$ cat src/rtl/regfile_rename.sv
// Architectural register file with per-register rename tags and pending bits.
// Commits write data in order; renames lock registers until the matching tag commits.
module regfile_rename #(
    parameter int XLEN  = 32,
    parameter int NREG  = 32,
    parameter int AW    = 5,
    parameter int TAG_W = 4,
    parameter int NRD   = 2
) (
    input  logic                 clk,
    input  logic                 rst,
    input  logic                 rdy,
    input  logic                 flush_i,
    input  logic                 cm_en_i,
    input  logic [TAG_W-1:0]     cm_tag_i,
    input  logic [AW-1:0]        cm_addr_i,
    input  logic [XLEN-1:0]      cm_data_i,
    input  logic                 rn_en_i,
    input  logic [AW-1:0]        rn_addr_i,
    input  logic [TAG_W-1:0]     rn_tag_i,
    input  logic [NRD-1:0]       rd_en_i,
    input  logic [NRD*AW-1:0]    rd_addr_i,
    output logic [NRD-1:0]       rd_valid_o,
    output logic [NRD-1:0]       rd_pend_o,
    output logic [NRD*TAG_W-1:0] rd_tag_o,
    output logic [NRD*XLEN-1:0]  rd_data_o,
    output logic [AW:0]          busy_cnt_o
);

    logic [XLEN-1:0]  r_data [NREG];
    logic [TAG_W-1:0] r_tag  [NREG];
    logic [NREG-1:0]  r_pend;
    logic [AW:0]      r_busy_cnt;

    logic             w_cm_wr;
    logic             w_cm_hit;
    logic             w_rn_wr;
    logic [NREG-1:0]  w_pend_next;
    logic [AW:0]      w_busy_next;

    assign w_cm_wr  = cm_en_i && (cm_addr_i != '0);
    assign w_cm_hit = w_cm_wr && r_pend[cm_addr_i] && (r_tag[cm_addr_i] == cm_tag_i);
    assign w_rn_wr  = rn_en_i && (rn_addr_i != '0) && !flush_i;

    // Commit clears first so a same-cycle rename of the same register wins.
    always_comb begin
        w_pend_next = r_pend;
        if (w_cm_hit)
            w_pend_next[cm_addr_i] = 1'b0;
        if (flush_i)
            w_pend_next = '0;
        else if (w_rn_wr)
            w_pend_next[rn_addr_i] = 1'b1;
        w_pend_next[0] = 1'b0;
    end

    always_comb begin
        w_busy_next = '0;
        for (int i = 0; i < NREG; i++)
            w_busy_next = w_busy_next + (AW+1)'(w_pend_next[i]);
    end

    always_ff @(posedge clk) begin
        if (rst) begin
            for (int i = 0; i < NREG; i++) begin
                r_data[i] <= '0;
                r_tag[i]  <= '0;
            end
            r_pend     <= '0;
            r_busy_cnt <= '0;
        end else if (rdy) begin
            if (w_cm_wr)
                r_data[cm_addr_i] <= cm_data_i;
            if (w_rn_wr)
                r_tag[rn_addr_i] <= rn_tag_i;
            r_pend     <= w_pend_next;
            r_busy_cnt <= w_busy_next;
        end
    end

    assign busy_cnt_o = r_busy_cnt;

    // Read ports see pre-edge state only; a matching commit is forwarded.
    generate
        for (genvar gi = 0; gi < NRD; gi++) begin : g_rd
            logic [AW-1:0]    w_addr;
            logic             w_fwd;
            logic             w_valid;
            logic             w_pend;
            logic [TAG_W-1:0] w_tag;
            logic [XLEN-1:0]  w_data;

            assign w_addr = rd_addr_i[gi*AW +: AW];
            assign w_fwd  = cm_en_i && (cm_addr_i == w_addr) && r_pend[w_addr]
                            && (r_tag[w_addr] == cm_tag_i);

            always_comb begin
                w_valid = 1'b0;
                w_pend  = 1'b0;
                w_tag   = '0;
                w_data  = '0;
                if (!rst && rd_en_i[gi]) begin
                    w_valid = 1'b1;
                    if (w_addr == '0) begin
                        w_data = '0;
                    end else if (w_fwd) begin
                        w_data = cm_data_i;
                    end else if (r_pend[w_addr]) begin
                        w_pend = 1'b1;
                        w_tag  = r_tag[w_addr];
                    end else begin
                        w_data = r_data[w_addr];
                    end
                end
            end

            assign rd_valid_o[gi]              = w_valid;
            assign rd_pend_o[gi]               = w_pend;
            assign rd_tag_o[gi*TAG_W +: TAG_W] = w_tag;
            assign rd_data_o[gi*XLEN +: XLEN]  = w_data;
        end
    endgenerate

endmodule
$ cat config.mk
export PLATFORM = ihp-sg13g2
export DESIGN_NAME = regfile_rename
export DESIGN_NICKNAME = d
export VERILOG_FILES = /design/src/rtl/regfile_rename.sv
export SDC_FILE = /design/constraint.sdc
export NUM_CORES = 2
export LEC_CHECK = 0
export BUFFER_PORTS_ARGS = -buffer_cell sg13g2_buf_2
export CAP_MARGIN = 20
export CORE_ASPECT_RATIO = 0.8
export CORE_MARGIN = 17
export CORE_UTILIZATION = 40
export DETAILED_ROUTE_END_ITERATION = 16
export PLACE_DENSITY = 0.69
export SLEW_MARGIN = 30
export SYNTH_ARGS = -nofsm -noshare
export SYNTH_HDL_FRONTEND = slang
export SYNTH_SLANG_ARGS = --single-unit
$ cat constraint.sdc
create_clock -name clk -period 4.05 [get_ports clk]
set_clock_uncertainty 0.2 [all_clocks]
set_input_delay 0.6075 -clock clk [delete_from_list [all_inputs] [get_ports clk]]
set_output_delay 0.6075 -clock clk [all_outputs]
set_load 0.05 [all_outputs]
==> impl_metrics.tcl <==
set metrics [dict create \
    endpoint_kind "flop" \
    clkLatencyLatePin_ns 0.43 \
    power.leakage_nw 11600 \
    yosysSeqAreaShare 0.428 \
    vias_per_cell 6.57 \
    path_class "input port to flop" \
    drc_errors 0 \
    ys_top_cells_by_count "nand2_1, o21ai_1, dfrbpq_1" \
    fmax_mhz 220 \
    grt_pass1_vias 62600 \
    p_per_area_nw_per_um2 185 \
    wl_per_cell_um 35.6 \
    crit_path_top_delay_cell "or4_1" \
    taps 0 \
    synth_cell_types 41 \
    crit_arrival_ns 4.65 \
    place_congestion 0.578 \
    die-area_sq_um 370000 \
    finalSetupViolCount 4 \
    maxSlewViolCount 0 \
    vias 64000 \
    violations "max-fanout violations, negative setup slack" \
    synth_top_area_frac 0.428 \
    drt_iter0_drc 4752 \
    io_pins 150 \
    period_minus_slack_ns 4.55 \
    num-fill-cells 18600 \
    crit_fanout 7 \
    nNetsFinal 9793 \
    synth_top_area_cell "dfrbpq_1" \
    clk_pin_slew_worst_paths_ns 0.03 \
    wl_metal2_um 166000 \
    cts_buffer_depth 4 \
    antenna_found_initial 2 \
    timing.slew.headroom 0.746 \
    synth_most_common_cell "nand2_1" \
    synth_area_leaders "dfrbpq_1, mux4_1, nand2_1" \
    worst_setup_path_start_kind "input port" \
    port_buffers 148 \
    dieHeight_um 548 \
    cts.sinks 1152 \
    grt_start_max_net_pins 17 \
    cts_hold_buf 0 \
    fin_ws_ns -0.505 \
    drive_gt1_frac 0.0710 \
    htreeDepth 5 \
    core_sq_um 327000 \
    dr_wl_metal3_um 157000 \
    cts_buffers 194 \
    drv_fanout 1 \
    grt_pass1_wl_um 502000 \
    antenna_left 0 \
    dp.cells 9459 \
    syn_avg_cell_area_sq_um 17.0 \
    route.metal4.wl_um 23400 \
    worst_slew_pin_slew_ns 0.637 \
    hp-class "flop to flop" \
    min_period_over_period 1.12 \
    outcome "complete, but fails checks" \
    layout.cells.non_filler 9743 \
    start_util 0.403 \
    syn_to_final_growth_pct 17.9 \
    grt_usage 0.116 \
    cpMostUsedCell "buf_1" \
    drv_cap 0 \
    synth-seq-cells 1152 \
    finalSetupTns_ns -1.84 \
    required_ns 4.15 \
    cts_tree "built" \
    ir_drop_mv 9.38 \
    synth_cells 7743 \
    dp_slack_ns -1.05 \
    place_hpwl_um 275000 \
    rsz0062_at_grt "yes" \
    hold_viol 0 \
    yosysWarnings 1 \
    dr.pass1.iters 5 \
    syn_area_sq_um 132000 \
    die_w_um 676 \
    clockRootBuffer "buf_16" \
    row_count 135 \
    drt-total-wl_um 347000 \
    critPathMaxStageDelay_ns 0.30 \
    ys.flop_type "dfrbpq_1" \
    grt-ovfl-total 0 \
]
-- per-layer routing --
metal	share of wire	up-vias	global-route usage
Metal1	-	31100	-
Metal2	0.48	30300	0.265
Metal3	0.45	2599	0.194
Metal4	0.067	78	0.0114
Metal5	0.0032	-	0.000744
-- path summary, 6_finish.rpt --
kind	cells after the start	from	slack (ns)	endpoint
worst max-delay path	33	cm_addr_i[0]	-0.50	busy_cnt_o[3]
worst min register to register	2	r_data[29][21]	0.10	r_data[29][21]
worst min-delay path	2	r_data[29][21]	0.10	r_data[29][21]
worst max register to register	29	r_tag[15][3]	-0.28	busy_cnt_o[3]
-- final cells by class --
type	instances	area, sq um	area share
multi-input cells	5444	66500	0.428
flip-flops and latches	1152	56400	0.363
repair buffers	1727	14400	0.0928
clock buffers	210	9500	0.0611
tie cells	1153	8370	0.0538
inverters	53	290	0.00187
clock inverters	2	16.3	0.000105
diodes	2	10.9	0.0000700
-- cell usage in the layout (no fill, tap or decap), types with 209 or more instances in the layout --
cell type,instances
buf_1,1297
nor2_1,278
a21oi_1,209
dfrbpq_1,1152
mux4_1,622
tiehi,1152
buf_16,218
o21ai_1,1153
buf_2,350
mux2_1,245
nand2_1,2188
-- where the power goes --
| group | internal, W | switching, W |
|---|---|---|
| Clock | 0.00753 | 0.00381 |
| Combinational | 0.000936 | 0.00102 |
| Sequential | 0.0155 | 0.0000235 |
-- timing repair --
item / CTS / global route
pin swaps: 71 / 51
resized for setup: 45 / 31
setup buffers: 35 / 36
endpoints found under the setup margin: 38 / 42
-- stage by stage --
step                       util  total power [W]  hold WS [ns]  area (sq um)
final                     0.475           0.0288         0.104        156000
after global routing      0.475           0.0293        0.0204        156000
after CTS                 0.474           0.0287        0.0735        155000
after detailed placement  0.443           0.0175        0.0966        145000
after global placement    0.443           0.0175        0.0910        145000
after floorplan               -           0.0170        0.0813        140000
-- registers in the layout (all words and copies together), names as in the netlist --
| name | flops |
|---|---|
| r_pend | 31 |
| r_tag | 124 |
| busy_cnt_o | 5 |
| r_data | 992 |
-- cell families (layout without fill, tap and decap cells) --
family          after synthesis  in the layout  share of synthesized area
flops                      1152           1152                      0.428
compound gates             1570           1570                      0.112
mux                         867            867                      0.213
simple gates               2946           2946                      0.172
buf+inv                    1145           1992                     0.0688
xor+xnor                     61             61                    0.00671
other cells                   2           1155                   0.000110
-- worst max-delay path, delay by kind of cell --
family	cells	cell delay [ns]
AO/OA/AOI/OAI	6	0.69
XOR/XNOR	1	0.20
buffers and inverters	12	1.20
multiplexers	2	0.35
AND/OR/NAND/NOR	12	1.60
No activity file was read; power rests on OpenSTA's default activity.
